Note: the PDK is modified. The flow below ran on IHP SG13G2 with a modified .lib file, in which the cells' delays, pin capacitances and power were randomly rescaled. The results are therefore not those of the original IHP SG13G2. The other PDK files (.lef, .gds, wire RC) are unchanged.

==> config.mk <==
export PLATFORM = ihp-sg13g2
export DESIGN_NAME = bht_btb_predictor_flat
export DESIGN_NICKNAME = d
export VERILOG_FILES = /design/src/rtl/bht_btb_predictor_if.sv /design/src/rtl/bht_btb_predictor.sv /design/src/flat_wrapper.sv
export SDC_FILE = /design/constraint.sdc
export NUM_CORES = 2
export LEC_CHECK = 0
export BUFFER_PORTS_ARGS = -buffer_cell sg13g2_buf_2
export CAP_MARGIN = 5
export CORE_ASPECT_RATIO = 0.7
export CORE_UTILIZATION = 40
export CTS_BUF_LIST = sg13g2_buf_8
export DETAILED_ROUTE_END_ITERATION = 16
export LIB_FILES = /design/modified/sg13g2_stdcell_typ_1p20V_25C.lib
export SLEW_MARGIN = 10
export SYNTH_ARGS = -nofsm -noshare
export SYNTH_HDL_FRONTEND = slang
export SYNTH_SLANG_ARGS = --single-unit
==> constraint.sdc <==
create_clock -name i_clk -period 1.7 [get_ports i_clk]
set_input_delay 0.085 -clock i_clk [delete_from_list [all_inputs] [get_ports i_clk]]
set_output_delay 0.085 -clock i_clk [all_outputs]
set_load 0.05 [all_outputs]
==> src/rtl/bht_btb_predictor_if.sv <==
// Fetch-lookup, branch-resolve update and statistics signals of the predictor.
// Ports: fetch_* / upd_* flow from the pipe into the predictor;
//        pred_* / stat_* flow back out.
interface bht_btb_predictor_if;
  logic        fetch_valid;
  logic [31:0] fetch_pc;
  logic        pred_taken;
  logic [31:0] pred_target;
  logic        pred_hit;
  logic        upd_valid;
  logic [31:0] upd_pc;
  logic        upd_taken;
  logic [31:0] upd_target;
  logic        upd_mispredict;
  logic [31:0] stat_branches;
  logic [31:0] stat_mispredicts;

  // Pipeline side: drives fetch and resolved-branch info, consumes predictions.
  modport master (
    output fetch_valid, fetch_pc,
    output upd_valid, upd_pc, upd_taken, upd_target, upd_mispredict,
    input  pred_taken, pred_target, pred_hit,
    input  stat_branches, stat_mispredicts
  );

  // Predictor side.
  modport slave (
    input  fetch_valid, fetch_pc,
    input  upd_valid, upd_pc, upd_taken, upd_target, upd_mispredict,
    output pred_taken, pred_target, pred_hit,
    output stat_branches, stat_mispredicts
  );
endinterface

==> src/rtl/bht_btb_predictor.sv <==
// Direct-mapped 2-bit BHT + BTB branch predictor with branch/mispredict statistics.
// Latency: lookup is combinational (zero cycles); updates take effect from the next cycle.
// Backpressure: none -- every update is accepted, one per cycle.
// Ports: i_clk (rising edge), i_rst (synchronous, active-high),
//        io_bp (slave modport: fetch lookup, update, statistics).
module bht_btb_predictor #(
  parameter int INDEX_BITS = 6
) (
  input  logic                 i_clk,
  input  logic                 i_rst,
  bht_btb_predictor_if.slave   io_bp
);
  localparam int TAG_BITS = 30 - INDEX_BITS;
  localparam int ENTRIES  = 2 ** INDEX_BITS;

  logic                r_valid  [ENTRIES];
  logic [TAG_BITS-1:0] r_tag    [ENTRIES];
  logic [31:0]         r_target [ENTRIES];
  logic [1:0]          r_ctr    [ENTRIES];
  logic [31:0]         r_stat_br;
  logic [31:0]         r_stat_mp;

  // pc[1:0] is never used: entries are word-granular.
  logic [INDEX_BITS-1:0] w_fidx, w_uidx;
  logic [TAG_BITS-1:0]   w_ftag, w_utag;
  logic                  w_fhit, w_uhit;
  logic [1:0]            w_ctr_next;

  assign w_fidx = io_bp.fetch_pc[INDEX_BITS+1:2];
  assign w_ftag = io_bp.fetch_pc[31:INDEX_BITS+2];
  assign w_uidx = io_bp.upd_pc[INDEX_BITS+1:2];
  assign w_utag = io_bp.upd_pc[31:INDEX_BITS+2];

  // Lookup reads table state only, so a same-cycle update is not bypassed.
  assign w_fhit = r_valid[w_fidx] && (r_tag[w_fidx] == w_ftag);
  assign w_uhit = r_valid[w_uidx] && (r_tag[w_uidx] == w_utag);

  assign io_bp.pred_hit    = io_bp.fetch_valid && w_fhit;
  assign io_bp.pred_taken  = io_bp.pred_hit && r_ctr[w_fidx][1];
  assign io_bp.pred_target = io_bp.pred_taken ? r_target[w_fidx] : io_bp.fetch_pc + 32'd4;

  assign io_bp.stat_branches    = r_stat_br;
  assign io_bp.stat_mispredicts = r_stat_mp;

  // Saturating counter step on a hit; a fresh allocation starts weakly taken.
  always_comb begin
    w_ctr_next = 2'b10;
    if (w_uhit) begin
      if (io_bp.upd_taken)
        w_ctr_next = (r_ctr[w_uidx] == 2'b11) ? 2'b11 : r_ctr[w_uidx] + 2'd1;
      else
        w_ctr_next = (r_ctr[w_uidx] == 2'b00) ? 2'b00 : r_ctr[w_uidx] - 2'd1;
    end
  end

  // Valid bits, counters and statistics: reset clears all learned state at once.
  always_ff @(posedge i_clk) begin
    if (i_rst) begin
      for (int i = 0; i < ENTRIES; i++) begin
        r_valid[i] <= 1'b0;
        r_ctr[i]   <= 2'b01;
      end
      r_stat_br <= 32'd0;
      r_stat_mp <= 32'd0;
    end else if (io_bp.upd_valid) begin
      // A not-taken miss leaves the entry alone rather than evicting it.
      if (w_uhit || io_bp.upd_taken) begin
        r_valid[w_uidx] <= 1'b1;
        r_ctr[w_uidx]   <= w_ctr_next;
      end
      r_stat_br <= r_stat_br + 32'd1;
      r_stat_mp <= r_stat_mp + {31'd0, io_bp.upd_mispredict};
    end
  end

  // Tag and target carry no reset; they are only observed behind a valid bit.
  always_ff @(posedge i_clk) begin
    if (!i_rst && io_bp.upd_valid && io_bp.upd_taken) begin
      r_tag[w_uidx]    <= w_utag;
      r_target[w_uidx] <= io_bp.upd_target;
    end
  end
endmodule

==> src/flat_wrapper.sv <==
// flat-port wrapper written by rule: the top's interface ports become plain ports
module bht_btb_predictor_flat 
#(
  parameter int INDEX_BITS = 6
)
  (i_clk, i_rst, io_bp_fetch_valid, io_bp_fetch_pc, io_bp_upd_valid, io_bp_upd_pc, io_bp_upd_taken, io_bp_upd_target, io_bp_upd_mispredict, io_bp_pred_taken, io_bp_pred_target, io_bp_pred_hit, io_bp_stat_branches, io_bp_stat_mispredicts);
  bht_btb_predictor_if io_bp_i ();
  input  logic i_clk;
  input  logic i_rst;
  input wire logic [$bits(io_bp_i.fetch_valid)-1:0] io_bp_fetch_valid;
  input wire logic [$bits(io_bp_i.fetch_pc)-1:0] io_bp_fetch_pc;
  input wire logic [$bits(io_bp_i.upd_valid)-1:0] io_bp_upd_valid;
  input wire logic [$bits(io_bp_i.upd_pc)-1:0] io_bp_upd_pc;
  input wire logic [$bits(io_bp_i.upd_taken)-1:0] io_bp_upd_taken;
  input wire logic [$bits(io_bp_i.upd_target)-1:0] io_bp_upd_target;
  input wire logic [$bits(io_bp_i.upd_mispredict)-1:0] io_bp_upd_mispredict;
  output wire logic [$bits(io_bp_i.pred_taken)-1:0] io_bp_pred_taken;
  output wire logic [$bits(io_bp_i.pred_target)-1:0] io_bp_pred_target;
  output wire logic [$bits(io_bp_i.pred_hit)-1:0] io_bp_pred_hit;
  output wire logic [$bits(io_bp_i.stat_branches)-1:0] io_bp_stat_branches;
  output wire logic [$bits(io_bp_i.stat_mispredicts)-1:0] io_bp_stat_mispredicts;
  assign io_bp_i.fetch_valid = io_bp_fetch_valid;
  assign io_bp_i.fetch_pc = io_bp_fetch_pc;
  assign io_bp_i.upd_valid = io_bp_upd_valid;
  assign io_bp_i.upd_pc = io_bp_upd_pc;
  assign io_bp_i.upd_taken = io_bp_upd_taken;
  assign io_bp_i.upd_target = io_bp_upd_target;
  assign io_bp_i.upd_mispredict = io_bp_upd_mispredict;
  assign io_bp_pred_taken = io_bp_i.pred_taken;
  assign io_bp_pred_target = io_bp_i.pred_target;
  assign io_bp_pred_hit = io_bp_i.pred_hit;
  assign io_bp_stat_branches = io_bp_i.stat_branches;
  assign io_bp_stat_mispredicts = io_bp_i.stat_mispredicts;
  bht_btb_predictor #(.INDEX_BITS(INDEX_BITS)) u_core (.i_clk(i_clk), .i_rst(i_rst), .io_bp(io_bp_i));
endmodule
==> ihp-sg13g2_excerpts/config.mk <==
# Some lines of ihp-sg13g2/config.mk
# A value set with ?= is a default, which the design's own settings replace.
export DONT_USE_CELLS += \
sg13g2_lgcp_1 \
sg13g2_sighold \
sg13g2_slgcp_1 \
sg13g2_dfrbp_2
export CORE_MARGIN ?= 17.5
export PLACE_DENSITY ?= 0.65
export MIN_ROUTING_LAYER    ?= Metal2
export MAX_ROUTING_LAYER    ?= Metal5
==> ihp-sg13g2_excerpts/tech.lef <==
# Some lines of ihp-sg13g2/lef/sg13g2_tech.lef
LAYER Metal1
  TYPE ROUTING ;
  DIRECTION HORIZONTAL ;
  PITCH 0.42 ;
  WIDTH 0.16 ;
END Metal1
LAYER Metal2
  TYPE ROUTING ;
  DIRECTION VERTICAL ;
  PITCH 0.48 ;
  WIDTH 0.20 ;
END Metal2
LAYER Metal3
  TYPE ROUTING ;
  DIRECTION HORIZONTAL ;
  PITCH 0.42 ;
  WIDTH 0.20 ;
END Metal3
LAYER Metal4
  TYPE ROUTING ;
  DIRECTION VERTICAL ;
  PITCH 0.48 ;
  WIDTH 0.20 ;
END Metal4
LAYER Metal5
  TYPE ROUTING ;
  DIRECTION HORIZONTAL ;
  PITCH 0.42 ;
  WIDTH 0.20 ;
END Metal5
# Some lines of ihp-sg13g2/lef/sg13g2_stdcell.lef
SITE CoreSite
  CLASS CORE ;
  SIZE 0.48 BY 3.78 ;
END CoreSite
==> ihp-sg13g2_excerpts/setRC.tcl <==
# Some lines of ihp-sg13g2/setRC.tcl
# Resistance in kohm and capacitance in pF, per um of wire. Final timing uses extracted values instead.
set_layer_rc -layer Metal2 -resistance 2.53519E-03 -capacitance 1.69121E-04
set_layer_rc -layer Metal3 -resistance 1.54329E-03 -capacitance 1.82832E-04
set_layer_rc -layer Metal4 -resistance 6.31424E-04 -capacitance 1.66454E-04
set_layer_rc -layer Metal5 -resistance 6.84051E-04 -capacitance 8.57431E-05
set_wire_rc -signal -resistance 2.07259E-03 -capacitance 1.73072E-04
set_wire_rc -clock -resistance 2.48603E-03 -capacitance 1.44812E-04
==> ihp-sg13g2_excerpts/modified/cells.lib <==
/* Modified .lib (not the original IHP SG13G2 values) */
/* Excerpt of the modified library that the flow read. Cells: for some kinds of gate, the type with
   the most total area after synthesis. Some cells of the worst setup path after layout are
   included. Some of that path's arcs have their delay table, with only the index points near the
   path's slews and loads. Of an arc's conditions, only those that set its delay on the path are
   kept. The other tables are samples, cut to their first index points. Other cells, attributes and
   tables are omitted. */
/* /design/modified/sg13g2_stdcell_typ_1p20V_25C.lib (modified) */
library (sg13g2_stdcell_typ_1p20V_25C) {
  delay_model : table_lookup;
  capacitive_load_unit (1,pf);
  leakage_power_unit : "1pW";
  time_unit : "1ns";
  voltage_unit : "1V";
  nom_voltage : 1.2;
  power_lut_template (POWER_7x7ds1) {
    variable_1 : input_transition_time;
    variable_2 : total_output_net_capacitance;
  }
  lu_table_template (TIMING_DELAY_7x7ds1) {
    variable_1 : input_net_transition;
    variable_2 : total_output_net_capacitance;
  }
  power_lut_template (passive_POWER_7x1ds1) {
    variable_1 : input_transition_time;
  }
  cell (sg13g2_a21oi_1) {
    area : 9.072;
    pin (Y) {
      direction : "output";
      function : "!((A1*A2)+B1)";
      timing () {
        related_pin : "A2";
        timing_sense : negative_unate;
        timing_type : combinational;
        cell_rise (TIMING_DELAY_7x7ds1) {
          index_1 ("0.0186, 0.0966, 0.174");
          index_2 ("0.001, 0.0234");
          values ( \
            "0.0357146, 0.121193", \
            "0.0540309, 0.142764", \
            "0.0650884, 0.160859" \
          );
        }
      }
    }
    pin (A1) {
      direction : "input";
      capacitance : 0.00286322;
    }
    pin (A2) {
      direction : "input";
      capacitance : 0.00289702;
    }
    pin (B1) {
      direction : "input";
      capacitance : 0.00273438;
    }
  }
  cell (sg13g2_a22oi_1) {
    area : 10.8486;
    cell_leakage_power : 91.6509;
    pin (Y) {
      direction : "output";
      function : "!((A1*A2)+(B1*B2))";
    }
    pin (A1) {
      direction : "input";
      capacitance : 0.00294843;
    }
    pin (A2) {
      direction : "input";
      capacitance : 0.00294091;
    }
    pin (B1) {
      direction : "input";
      capacitance : 0.00288598;
    }
    pin (B2) {
      direction : "input";
      capacitance : 0.00286462;
    }
  }
  cell (sg13g2_and2_1) {
    area : 9.072;
    cell_leakage_power : 122.473;
    pin (X) {
      direction : "output";
      function : "(A*B)";
      timing () {
        related_pin : "A";
        timing_sense : positive_unate;
        timing_type : combinational;
        cell_rise (TIMING_DELAY_7x7ds1) {
          index_1 ("0.0186, 0.0966");
          index_2 ("0.001, 0.0234");
          values ( \
            "0.0417674, 0.0851017", \
            "0.0620469, 0.105994" \
          );
        }
      }
    }
    pin (A) {
      direction : "input";
      capacitance : 0.00183064;
    }
    pin (B) {
      direction : "input";
      capacitance : 0.00182601;
    }
  }
  cell (sg13g2_buf_1) {
    area : 7.2576;
    cell_leakage_power : 69.4997;
    pin (X) {
      direction : "output";
      function : "A";
      internal_power () {
        related_pin : "A";
        rise_power (POWER_7x7ds1) {
          index_1 ("0.0186, 0.0966, 0.174");
          index_2 ("0.001, 0.0234");
          values ( \
            "0.00634301, 0.00679811", \
            "0.00604179, 0.00641481", \
            "0.00608395, 0.0063576" \
          );
        }
      }
    }
    pin (A) {
      direction : "input";
      capacitance : 0.00239919;
    }
  }
  cell (sg13g2_buf_2) {
    area : 9.072;
    pin (X) {
      direction : "output";
      function : "A";
      timing () {
        related_pin : "A";
        timing_sense : positive_unate;
        timing_type : combinational;
        cell_rise (TIMING_DELAY_7x7ds1) {
          index_1 ("0.0186, 0.0966, 0.174");
          index_2 ("0.0468, 0.078");
          values ( \
            "0.10601, 0.142772", \
            "0.138367, 0.17509", \
            "0.15996, 0.196739" \
          );
        }
      }
    }
    pin (A) {
      direction : "input";
      capacitance : 0.00277642;
    }
  }
  cell (sg13g2_dfrbpq_1) {
    area : 48.9888;
    cell_leakage_power : 602.409;
    pin (Q) {
      direction : "output";
      function : "IQ";
      timing () {
        related_pin : "CLK";
        timing_sense : non_unate;
        timing_type : rising_edge;
        cell_rise (TIMING_DELAY_7x7ds1) {
          index_1 ("0.0186, 0.0966");
          index_2 ("0.001, 0.0234");
          values ( \
            "0.126613, 0.17946", \
            "0.157045, 0.210359" \
          );
        }
      }
    }
    pin (CLK) {
      direction : "input";
      capacitance : 0.00199417;
      internal_power () {
        rise_power (passive_POWER_7x1ds1) {
          index_1 ("0.0186, 0.0966");
          values ( \
            "0.0138085, 0.0133256" \
          );
        }
      }
    }
    pin (D) {
      direction : "input";
      capacitance : 0.00102213;
    }
    pin (RESET_B) {
      direction : "input";
      capacitance : 0.0036624;
    }
    ff (IQ,IQN) {
      clear : "RESET_B'";
      clocked_on : "CLK";
      next_state : "D";
    }
  }
  cell (sg13g2_inv_1) {
    area : 5.4432;
    cell_leakage_power : 44.7323;
    pin (Y) {
      direction : "output";
      function : "!(A)";
      timing () {
        related_pin : "A";
        timing_sense : negative_unate;
        timing_type : combinational;
        cell_rise (TIMING_DELAY_7x7ds1) {
          index_1 ("0.0186, 0.0966");
          index_2 ("0.001, 0.0234");
          values ( \
            "0.0170687, 0.0704644", \
            "0.0330617, 0.105725" \
          );
        }
      }
    }
    pin (A) {
      direction : "input";
      capacitance : 0.00275275;
    }
  }
  cell (sg13g2_mux2_1) {
    area : 18.144;
    cell_leakage_power : 177.364;
    pin (X) {
      direction : "output";
      function : "(!S*A0)+(S*A1)";
      timing () {
        related_pin : "A1";
        timing_sense : positive_unate;
        timing_type : combinational;
        cell_fall (TIMING_DELAY_7x7ds1) {
          index_1 ("0.0186, 0.0966");
          index_2 ("0.001, 0.0234");
          values ( \
            "0.0853543, 0.151156", \
            "0.113234, 0.179905" \
          );
        }
      }
      internal_power () {
        related_pin : "S";
        rise_power (POWER_7x7ds1) {
          index_1 ("0.0186, 0.0966");
          index_2 ("0.001, 0.0234, 0.039");
          values ( \
            "0.0165197, 0.0172124, 0.0172625", \
            "0.0163535, 0.017011, 0.0171173" \
          );
        }
      }
    }
    pin (A0) {
      direction : "input";
      capacitance : 0.00247469;
    }
    pin (A1) {
      direction : "input";
      capacitance : 0.0025673;
    }
    pin (S) {
      direction : "input";
      capacitance : 0.00449478;
    }
  }
  cell (sg13g2_nand2b_1) {
    area : 9.072;
    cell_leakage_power : 92.605;
    pin (Y) {
      direction : "output";
      function : "!(!A_N*B)";
    }
    pin (A_N) {
      direction : "input";
      capacitance : 0.00230945;
    }
    pin (B) {
      direction : "input";
      capacitance : 0.00311613;
    }
  }
  cell (sg13g2_nand4_1) {
    area : 10.8864;
    pin (Y) {
      direction : "output";
      function : "!(A*B*C*D)";
      timing () {
        related_pin : "A";
        timing_sense : negative_unate;
        timing_type : combinational;
        cell_fall (TIMING_DELAY_7x7ds1) {
          index_1 ("0.0186, 0.0966, 0.174");
          index_2 ("0.001, 0.0234");
          values ( \
            "0.0548565, 0.226762", \
            "0.0799524, 0.258721", \
            "0.0976349, 0.290635" \
          );
        }
      }
    }
    pin (A) {
      direction : "input";
      capacitance : 0.00295716;
    }
    pin (B) {
      direction : "input";
      capacitance : 0.00310065;
    }
    pin (C) {
      direction : "input";
      capacitance : 0.00311994;
    }
    pin (D) {
      direction : "input";
      capacitance : 0.00308932;
    }
  }
  cell (sg13g2_nor2_1) {
    area : 7.2576;
    cell_leakage_power : 54.7295;
    pin (Y) {
      direction : "output";
      function : "!(A+B)";
    }
    pin (A) {
      direction : "input";
      capacitance : 0.00282783;
    }
    pin (B) {
      direction : "input";
      capacitance : 0.00271473;
    }
  }
  cell (sg13g2_nor4_2) {
    area : 21.7728;
    pin (Y) {
      direction : "output";
      function : "!(A+B+C+D)";
      timing () {
        related_pin : "C";
        timing_sense : negative_unate;
        timing_type : combinational;
        cell_rise (TIMING_DELAY_7x7ds1) {
          index_1 ("0.0966, 0.174");
          index_2 ("0.001, 0.0468, 0.078");
          values ( \
            "0.0587342, 0.200241, 0.294591", \
            "0.0668508, 0.212628, 0.3071" \
          );
        }
      }
    }
    pin (A) {
      direction : "input";
      capacitance : 0.00535576;
    }
    pin (B) {
      direction : "input";
      capacitance : 0.00531696;
    }
    pin (C) {
      direction : "input";
      capacitance : 0.00527502;
    }
    pin (D) {
      direction : "input";
      capacitance : 0.00514659;
    }
  }
  cell (sg13g2_o21ai_1) {
    area : 9.072;
    cell_leakage_power : 86.1152;
    pin (Y) {
      direction : "output";
      function : "!((A1+A2)*B1)";
      timing () {
        related_pin : "A2";
        timing_sense : negative_unate;
        timing_type : combinational;
        cell_fall (TIMING_DELAY_7x7ds1) {
          index_1 ("0.0186, 0.0966");
          index_2 ("0.001, 0.0234");
          values ( \
            "0.0271325, 0.0922344", \
            "0.0431703, 0.116431" \
          );
        }
      }
    }
    pin (A1) {
      direction : "input";
      capacitance : 0.00242752;
    }
    pin (A2) {
      direction : "input";
      capacitance : 0.00240523;
    }
    pin (B1) {
      direction : "input";
      capacitance : 0.00231093;
    }
  }
  cell (sg13g2_or2_1) {
    area : 9.072;
    cell_leakage_power : 134.427;
    pin (X) {
      direction : "output";
      function : "(A+B)";
      timing () {
        related_pin : "A";
        timing_sense : positive_unate;
        timing_type : combinational;
        cell_rise (TIMING_DELAY_7x7ds1) {
          index_1 ("0.0186, 0.0966");
          index_2 ("0.001, 0.0234");
          values ( \
            "0.037202, 0.0807451", \
            "0.0617301, 0.105618" \
          );
        }
      }
    }
    pin (A) {
      direction : "input";
      capacitance : 0.00227125;
    }
    pin (B) {
      direction : "input";
      capacitance : 0.00211335;
    }
  }
  cell (sg13g2_tiehi) {
    area : 7.2576;
    cell_leakage_power : 73.1633;
    pin (L_HI) {
      direction : "output";
      function : "1";
    }
  }
  cell (sg13g2_xnor2_1) {
    area : 14.5152;
    cell_leakage_power : 169.447;
    pin (Y) {
      direction : "output";
      function : "!(A^B)";
    }
    pin (A) {
      direction : "input";
      capacitance : 0.004385;
    }
    pin (B) {
      direction : "input";
      capacitance : 0.00396888;
    }
  }
  cell (sg13g2_xor2_1) {
    area : 14.5152;
    pin (X) {
      direction : "output";
      function : "(A^B)";
      timing () {
        related_pin : "B";
        timing_sense : positive_unate;
        timing_type : combinational;
        when : "!A";
        cell_rise (TIMING_DELAY_7x7ds1) {
          index_1 ("0.0186, 0.0966");
          index_2 ("0.0234, 0.039, 0.0648");
          values ( \
            "0.148443, 0.213318, 0.321456", \
            "0.17289, 0.238315, 0.346727" \
          );
        }
      }
    }
    pin (A) {
      direction : "input";
      capacitance : 0.00448131;
    }
    pin (B) {
      direction : "input";
      capacitance : 0.00400578;
    }
  }
}
The following results are with the modified .lib, not the original.
==> Word level (Yosys, flattened, before mapping) <==
Memory sizes are Yosys's and may differ from the RTL's.
Cells that the tools add are included.
W data, S select, Z words.
{ "op_classes": {"n_eq_ne": 3, "n_addsub": 5, "n_reduce_logical": 11, "mux": 19} }
{ "op_table": {"columns": ["op", "count"], "rows": [
  ["$eq A24 B24 Y1", 2],
  ["$add A32 B1 Y32", 1],
  ["$add A32 B1 Y32 const B", 1],
  ["$add A32 B3 Y32 const B", 1],
  ["$mux W32", 1],
  ["$mux W6", 2],
  ["$mux W1", 11],
  ["$mux W2", 5],
  ["$logic_and A1 B1 Y1", 6],
  ["$add A2 B1 Y2 const B", 1],
  ["$eq A2 B2 Y1 const B", 1],
  ["$logic_not A2 Y1", 1],
  ["$reduce_or A2 Y1", 1],
  ["$sub A2 B1 Y2 const B", 1],
  ["$logic_not A1 Y1", 1],
  ["$logic_or A1 B1 Y1", 1],
  ["$reduce_or A1 Y1", 1]
]} }
{ "word_totals": {"word_cells": 44, "mem_bits_rw": 3776, "ff_bits": 64, "mem_count": 4, "input_bits": 102} }
{ "mem_list": {"columns": ["name", "depth", "width", "rd", "rd_ports_with_merged_regs", "wr", "line", "text"], "rows": [
  ["u_core.r_target", 64, 32, 1, 0, 1, "bht_btb_predictor.sv:18", "logic [31:0] r_target [ENTRIES];"],
  ["u_core.r_tag", 64, 24, 2, 0, 1, "bht_btb_predictor.sv:17", "logic [TAG_BITS-1:0] r_tag [ENTRIES];"],
  ["u_core.r_ctr", 64, 2, 2, 0, 64, "bht_btb_predictor.sv:19", "logic [1:0] r_ctr [ENTRIES];"],
  ["u_core.r_valid", 64, 1, 2, 0, 64, "bht_btb_predictor.sv:16", "logic r_valid [ENTRIES];"]
]} }

==> Depth between registers and ports, before layout <==
An unclocked memory read counts as a cell.
{ "depth": {"depth_word": 10, "mapped_depth": 21, "mapped_depth_nobuf": 12} }

==> Least setup slack after synthesis <==
OpenSTA, ideal clock, no wires.
{ "synth_timing": {"kind": "register to register", "startpoint": "register u_core.r_stat_br[0], in the netlist u_core.io_bp.stat_branches[0]", "endpoint": "register u_core.r_stat_br[31], in the netlist u_core.io_bp.stat_branches[31]", "required_ps": 1607, "setup_ps": 93, "slack_ps": -249, "path_stages_with_launch": 22, "arrival_time_ps": 1856, "n_path_buf": 9, "cell_sequence": "dfrbpq_1 buf_4 and4_1 buf_8 nand4_1 buf_2 nor3_2 and4_1 buf_2 and4_1 buf_2 and4_1 buf_2 and4_1 buf_2 and3_1 buf_8 and4_1 buf_8 nand3_1 xor2_1 nor2_1"} }
{ "synth_via": {"elab_chain_len": 1} }
{ "synth_rtl": {"columns": ["item", "line", "text"], "rows": [
  ["start, declared", "bht_btb_predictor.sv:20", "logic [31:0] r_stat_br;"],
  ["start signal, assigned", "bht_btb_predictor.sv:71", "r_stat_br <= r_stat_br + 32'd1;"],
  ["$add A32 B1 Y32", "bht_btb_predictor.sv:71", null]
]} }
No other way between the ends.
A chain may end at the register's enable or synchronous reset.

==> Worst setup path in the final report <==
{ "layout_timing": {"startpoint": "input port io_bp_fetch_pc[2]", "endpoint": "output port io_bp_pred_target[14]"} }
{ "layout_via": {"elab_chain_len": 6, "elab_cells_between_ends": 10} }
{ "layout_rtl": {"columns": ["item", "line", "text"], "rows": [
  ["start, declared", "flat_wrapper.sv:11", "input wire logic [$bits(io_bp_i.fetch_pc)-1:0] io_bp_fetch_pc;"],
  ["$mem_v2 Z64 W24", null, null],
  ["$eq A24 B24 Y1", "bht_btb_predictor.sv:35", "assign w_fhit = r_valid[w_fidx] && (r_tag[w_fidx] == w_ftag);"],
  ["$logic_and A1 B1 Y1", "bht_btb_predictor.sv:35", null],
  ["$logic_and A1 B1 Y1", "bht_btb_predictor.sv:38", "assign io_bp.pred_hit = io_bp.fetch_valid && w_fhit;"],
  ["$logic_and A1 B1 Y1", "bht_btb_predictor.sv:39", "assign io_bp.pred_taken = io_bp.pred_hit && r_ctr[w_fidx][1];"],
  ["$mux W32 *", "bht_btb_predictor.sv:40", "assign io_bp.pred_target = io_bp.pred_taken ? r_target[w_fidx] : io_bp.fetch_pc + 32'd4;"],
  ["end, declared", "flat_wrapper.sv:18", "output wire logic [$bits(io_bp_i.pred_target)-1:0] io_bp_pred_target;"]
]} }
Mark *: on every way between the ends. The rest lies on a longest branch, timed or not.

==> Cells and area after synthesis, for the excerpt's cell types <==
{ "synth_cells_by_type": {"columns": ["cell_type", "count", "area_um2"], "rows": [
  ["dfrbpq_1", 3840, 188117.0],
  ["mux2_1", 4111, 74590.0],
  ["buf_1", 872, 6328.6],
  ["buf_2", 410, 3719.5],
  ["a22oi_1", 325, 3525.8],
  ["o21ai_1", 385, 3492.7],
  ["nor2_1", 256, 1857.9],
  ["nand2b_1", 194, 1760.0],
  ["a21oi_1", 173, 1569.5],
  ["xnor2_1", 83, 1204.8],
  ["xor2_1", 58, 841.9],
  ["or2_1", 84, 762.0],
  ["nor4_2", 30, 653.2],
  ["and2_1", 62, 562.5],
  ["nand4_1", 38, 413.7],
  ["inv_1", 43, 234.1],
  ["tiehi", 1, 7.3],
  ["other types (21)", 2271, 61268.7],
  ["total", 13236, 350909.0]
]} }

==> Cell delays on the worst setup path of the routed design <==
Loads are pin plus wire capacitance. Wire resistance can move a delay away from a plain table lookup.
{ "layout_launch": {"kind": "input to output", "port_arrival_ns": 0.0850} }
{ "layout_arcs": {"columns": ["cell_type", "pins", "edge_in_out", "wire_delay_in_ns", "input_slew_ns", "fanout", "output_load_pF", "cell_delay_ns"], "rows": [
  ["buf_2", "A -> X", "rise -> rise", 0.0000, 0.0001, 2, 0.0596, 0.1105],
  ["buf_4", "A -> X", "rise -> rise", 0.0056, 0.1080, 4, 0.0911, 0.1569],
  ["buf_8", "A -> X", "rise -> rise", 0.0080, 0.0919, 8, 0.1073, 0.1103],
  ["buf_1", "A -> X", "rise -> rise", 0.0057, 0.0570, 8, 0.0932, 0.2734],
  ["mux4_1", "S0 -> X", "rise -> fall", 0.0015, 0.3205, 1, 0.0066, 0.2772],
  ["mux2_1", "A1 -> X", "fall -> fall", 0.0001, 0.0468, 1, 0.0052, 0.1078],
  ["a21oi_1", "A2 -> Y", "fall -> rise", 0.0000, 0.0359, 1, 0.0042, 0.0521],
  ["o21ai_1", "A2 -> Y", "rise -> fall", 0.0000, 0.0439, 1, 0.0045, 0.0429],
  ["o21ai_1", "A1 -> Y", "fall -> rise", 0.0000, 0.0535, 1, 0.0313, 0.2010],
  ["buf_8", "A -> X", "rise -> rise", 0.0014, 0.2281, 1, 0.0446, 0.1245],
  ["xor2_1", "B -> X", "rise -> rise", 0.0022, 0.0362, 1, 0.0405, 0.2245],
  ["buf_8", "A -> X", "rise -> rise", 0.0018, 0.2590, 2, 0.0266, 0.1246],
  ["nand4_1", "A -> Y", "rise -> fall", 0.0008, 0.0312, 1, 0.0069, 0.1047],
  ["nor4_2", "C -> Y", "fall -> rise", 0.0001, 0.1212, 1, 0.0384, 0.1765],
  ["buf_8", "A -> X", "rise -> rise", 0.0033, 0.1889, 4, 0.0732, 0.1253],
  ["buf_1", "A -> X", "rise -> rise", 0.0036, 0.0458, 1, 0.0096, 0.0728],
  ["buf_8", "A -> X", "rise -> rise", 0.0000, 0.0406, 4, 0.0233, 0.0632],
  ["mux2_2", "S -> X", "rise -> fall", 0.0003, 0.0215, 1, 0.0048, 0.1476],
  ["buf_4", "A -> X", "fall -> fall", 0.0000, 0.0383, 1, 0.0532, 0.0903]
]} }
{ "layout_capture": {"arrival_time_ns": 2.7063, "required_ns": 1.6150, "slack_ns": -1.0913} }

The following results are with the modified .lib, not the original.
==> results.md <==
- Setup CP Type: in2out
- Fin util: 49.8%
- Vias in the first global route: approximately 140k
- Fraction of layout cells with a size suffix above 1: 12.9%
- Initial antenna violation count: 23
- Crit path max fanout: 8
- Fin crit period: about 2.8 ns
- Register share of total power: between 60 and 70%
- Mapped Area: between 0.3 and 0.4 mm^2
- Clock Skews: around 0.025 ns
- Port Buffers: between 150 and 200
- Global route overflow: 0
- Tot Pwr: 239 mW
- Max-cap violations: 0
- Root buf cell: buf_8
- Critical path required time: between 1.5 and 2 ns
- Net load switching power: about 32 mW
- R2R cell count: 19
- Register bit total from synthesis: about 3800
- Mapped Cells: approximately 13000
- R2r endpoint: u_core.r_ctr[39][0]$_SDFFCE_PN1P_
- Die Y: 819 um
- Clock latency on the worst-skew pair: 0.57 ns
- First-pass GRT wire length: about 1400 mm
- Mapped Avg Cell Area: about 27 um^2
- Ranking of synthesized cells by area: dfrbpq_1 54%, mux2_1 21%, mux4_1 13%
- Post-DP HPWL: ~800 mm
- CTS tree: done
- Antenna viol nets, final: 0
- Non-filler cells, final: between 20000 and 25000
- Share of the synthesized area in the top cell type: 53.6%
- Achievable Freq: roughly 360 MHz
- Slew headroom: between 80% and 90%
- Internal power: approximately 210 mW
- Violated checks: max-fanout violations, negative setup slack
- Most frequent cells in the layout: 4079 x mux2_1, 3840 x tiehi, 3828 x dfrbpq_1
- Final Slew Violations: 0
- WL final: roughly 1000 mm
- Fin nets: about 21000
- Leak: 36100 nW
- I/O Pins: 200
- Placed cells: 20100
- PnR worst setup slack: -1.09 ns
- Die width: 1.15 mm
- Crit path to: io_bp_pred_target[14]
- Worst EP arrival: approximately 2.7 ns
- FP Rows: 206
- Critical Path Sink Type: output pin
- PD cells: around 550 mW/mm^2
- VDD IR max: ~9.8 mV
- First-pass iteration count of the detailed router: 5
- Die ar.: around 0.95 mm^2
- Final Hold Viols: 0
- Longest Clk Path Bufs: 5
- Worst R2R Start: u_core.r_tag[52][18]$_DFFE_PP_
- DRC: 0
- CTS HTree Levels: 7
- Placer Congestion: between 0.5 and 0.6
- # fillers: approximately 46000
- WHS Path Cells: 4
- Power share of the combinational group: between 8 and 9%
- Routed vias: about 140k
- Post-route clock period utilization: 164%
- Post-synthesis cell type count: 38
- Least-Margin Pin Slew: approximately 0.46 ns
- Max-fanout violation count: 5
- Commonest non-fill, non-tap cell in the layout: mux2_1
- Hold_sp: io_bp_upd_pc[30]
- Outcome: finished with violations
- Num CTS Buffers: approximately 680
- Post-synthesis sequential area ratio: roughly 54%
- Switching Share: 13.2%
- # Taps: 0
- Drt wl/cell: roughly 48 um
- Core ar.: just under 0.9 mm^2
- Primary FF master, synth: dfrbpq_1
- Worst setup SP type: input pin
- RSZ-0062 raised after global routing: true
- Initial Utilization: 40.3%
- Reg2reg setup slack: -0.53 ns
- Largest net degree at the start of global routing: 17
- Total track usage: approximately an eighth
- Initial DRC count: between 9000 and 10000
- Clock sink total: around 3800
- Area growth, synth to finish: 23.6%
- Via density per instance: 6.43
- Final Setup Violations: 320
- Fin Hold WS: 0.225 ns
- Post-synth top area cell: dfrbpq_1
- YS warnings: 1
- CP startpoint: io_bp_fetch_pc[2]
- Hold WC Path Type: in2reg
- Clk pwr share: roughly a quarter
- Clk slew on worst S/H paths: 0.02 ns
==> metal layers <==
metal	vias to the layer above	track usage (%)	wire, um
Metal5	-	0.475	12500
Metal2	65100	27.0	443000
Metal1	65600	-	-
Metal3	4015	25.0	514000
Metal4	373	0.525	36300
==> worst min-delay path by stage <==
stage               slack [ns]                                            end
floorplan                 0.20  u_core.io_bp.stat_mispredicts[0]$_SDFFE_PP0P_
global placement          0.22                     u_core.r_valid[38]$_DFF_P_
detailed placement        0.23              u_core.r_ctr[29][0]$_SDFFCE_PN1P_
CTS                     0.0004                  u_core.r_tag[29][6]$_DFFE_PP_
global route           0.00007              u_core.r_target[41][14]$_DFFE_PP_
finish                    0.22                 u_core.r_tag[26][22]$_DFFE_PP_
==> logic make-up after synthesis <==
kind of cell    Yosys count  synth area share, %
compound gates         1093                 3.31
xor+xnor                141                0.583
buf+inv                1692                 4.95
flops                  3840                 53.6
mux                    5342                 34.6
other cells               1              0.00207
simple gates           1127                 2.93
==> power groups by stage <==
stage	sequential [mW]	combinational, mW	clock [mW]
global route	161	22.0	60.3
detailed placement	162	20.2	0
finish	161	21.1	57.2
global placement	162	20.1	0
floorplan	162	15.1	0
CTS	161	20.7	56.8
==> worst max-delay path, cell delays in order <==
cell     delay [ns]
buf_2          0.11
buf_4          0.16
buf_8          0.11
buf_1          0.27
mux4_1         0.28
mux2_1         0.11
a21oi_1        0.05
o21ai_1        0.04
o21ai_1        0.20
buf_8          0.12
xor2_1         0.22
buf_8          0.12
nand4_1        0.10
nor4_2         0.18
buf_8          0.13
buf_1          0.07
buf_8          0.06
mux2_2         0.15
buf_4          0.09
==> metrics by stage <==
stage	setup WS, ns	cell area, um^2	TNS, ns
after floorplan	-0.0568	379000	-0.0812
after global placement	-1.59	413000	-1101.19
after detailed placement	-1.47	413000	-1137.42
after CTS	-1.35	433000	-100.43
after global routing	-1.49	434000	-124.56
final	-1.09	434000	-122.83
==> state kept, by name, indices dropped and copies added (netlist names) <==
signal / flops
u_core.io_bp.stat_mispredicts: 32
u_core.r_target: 2048
u_core.io_bp.stat_branches: 32
u_core.r_tag: 1536
u_core.r_valid: 64
u_core.r_ctr: 128
==> synth_stat cells (5+ instances only) <==
cell type  number
nand3_1        73
and4_1         16
nor4_1         55
xnor2_1        83
a21oi_1       173
mux2_1       4111
a22oi_1       325
mux4_1       1231
buf_4         190
or3_1           8
or4_1           5
nor2b_1        98
dfrbpq_1     3840
nor2_1        256
xor2_1         58
and3_1         12
o21ai_1       385
nand3b_1        5
a221oi_1      191
a21o_1         18
buf_1         872
nor4_2         30
inv_1          43
buf_8         168
and2_1         62
nand4_1        38
buf_16          8
or2_1          84
buf_2         410
nand2_1       156
nor3_1         26
nand2b_1      194
==> repair_timing <==
item / CTS / global route
setup buffers: 7 / 8
endpoints found under the setup margin: 177 / 179
hold buffers: 132 / 14
endpoints found under the hold margin: 3316 / 69
gates resized for setup: 157 / 36
pin swaps: 60 / 21
==> layout make-up <==
cell class              count  area (um^2)  area share [%]
diodes                      9         49.0          0.0113
clock buffers             710        16700            3.86
clock inverters             4         30.8         0.00711
inverters                  44          241          0.0556
multi-input cells        7703       146000            33.7
flip-flops and latches   3840       188000            43.4
tie cells                3840        27900            6.43
repair buffers           4855        54700            12.6
Note: power is estimated with default switching activity, not from simulation.
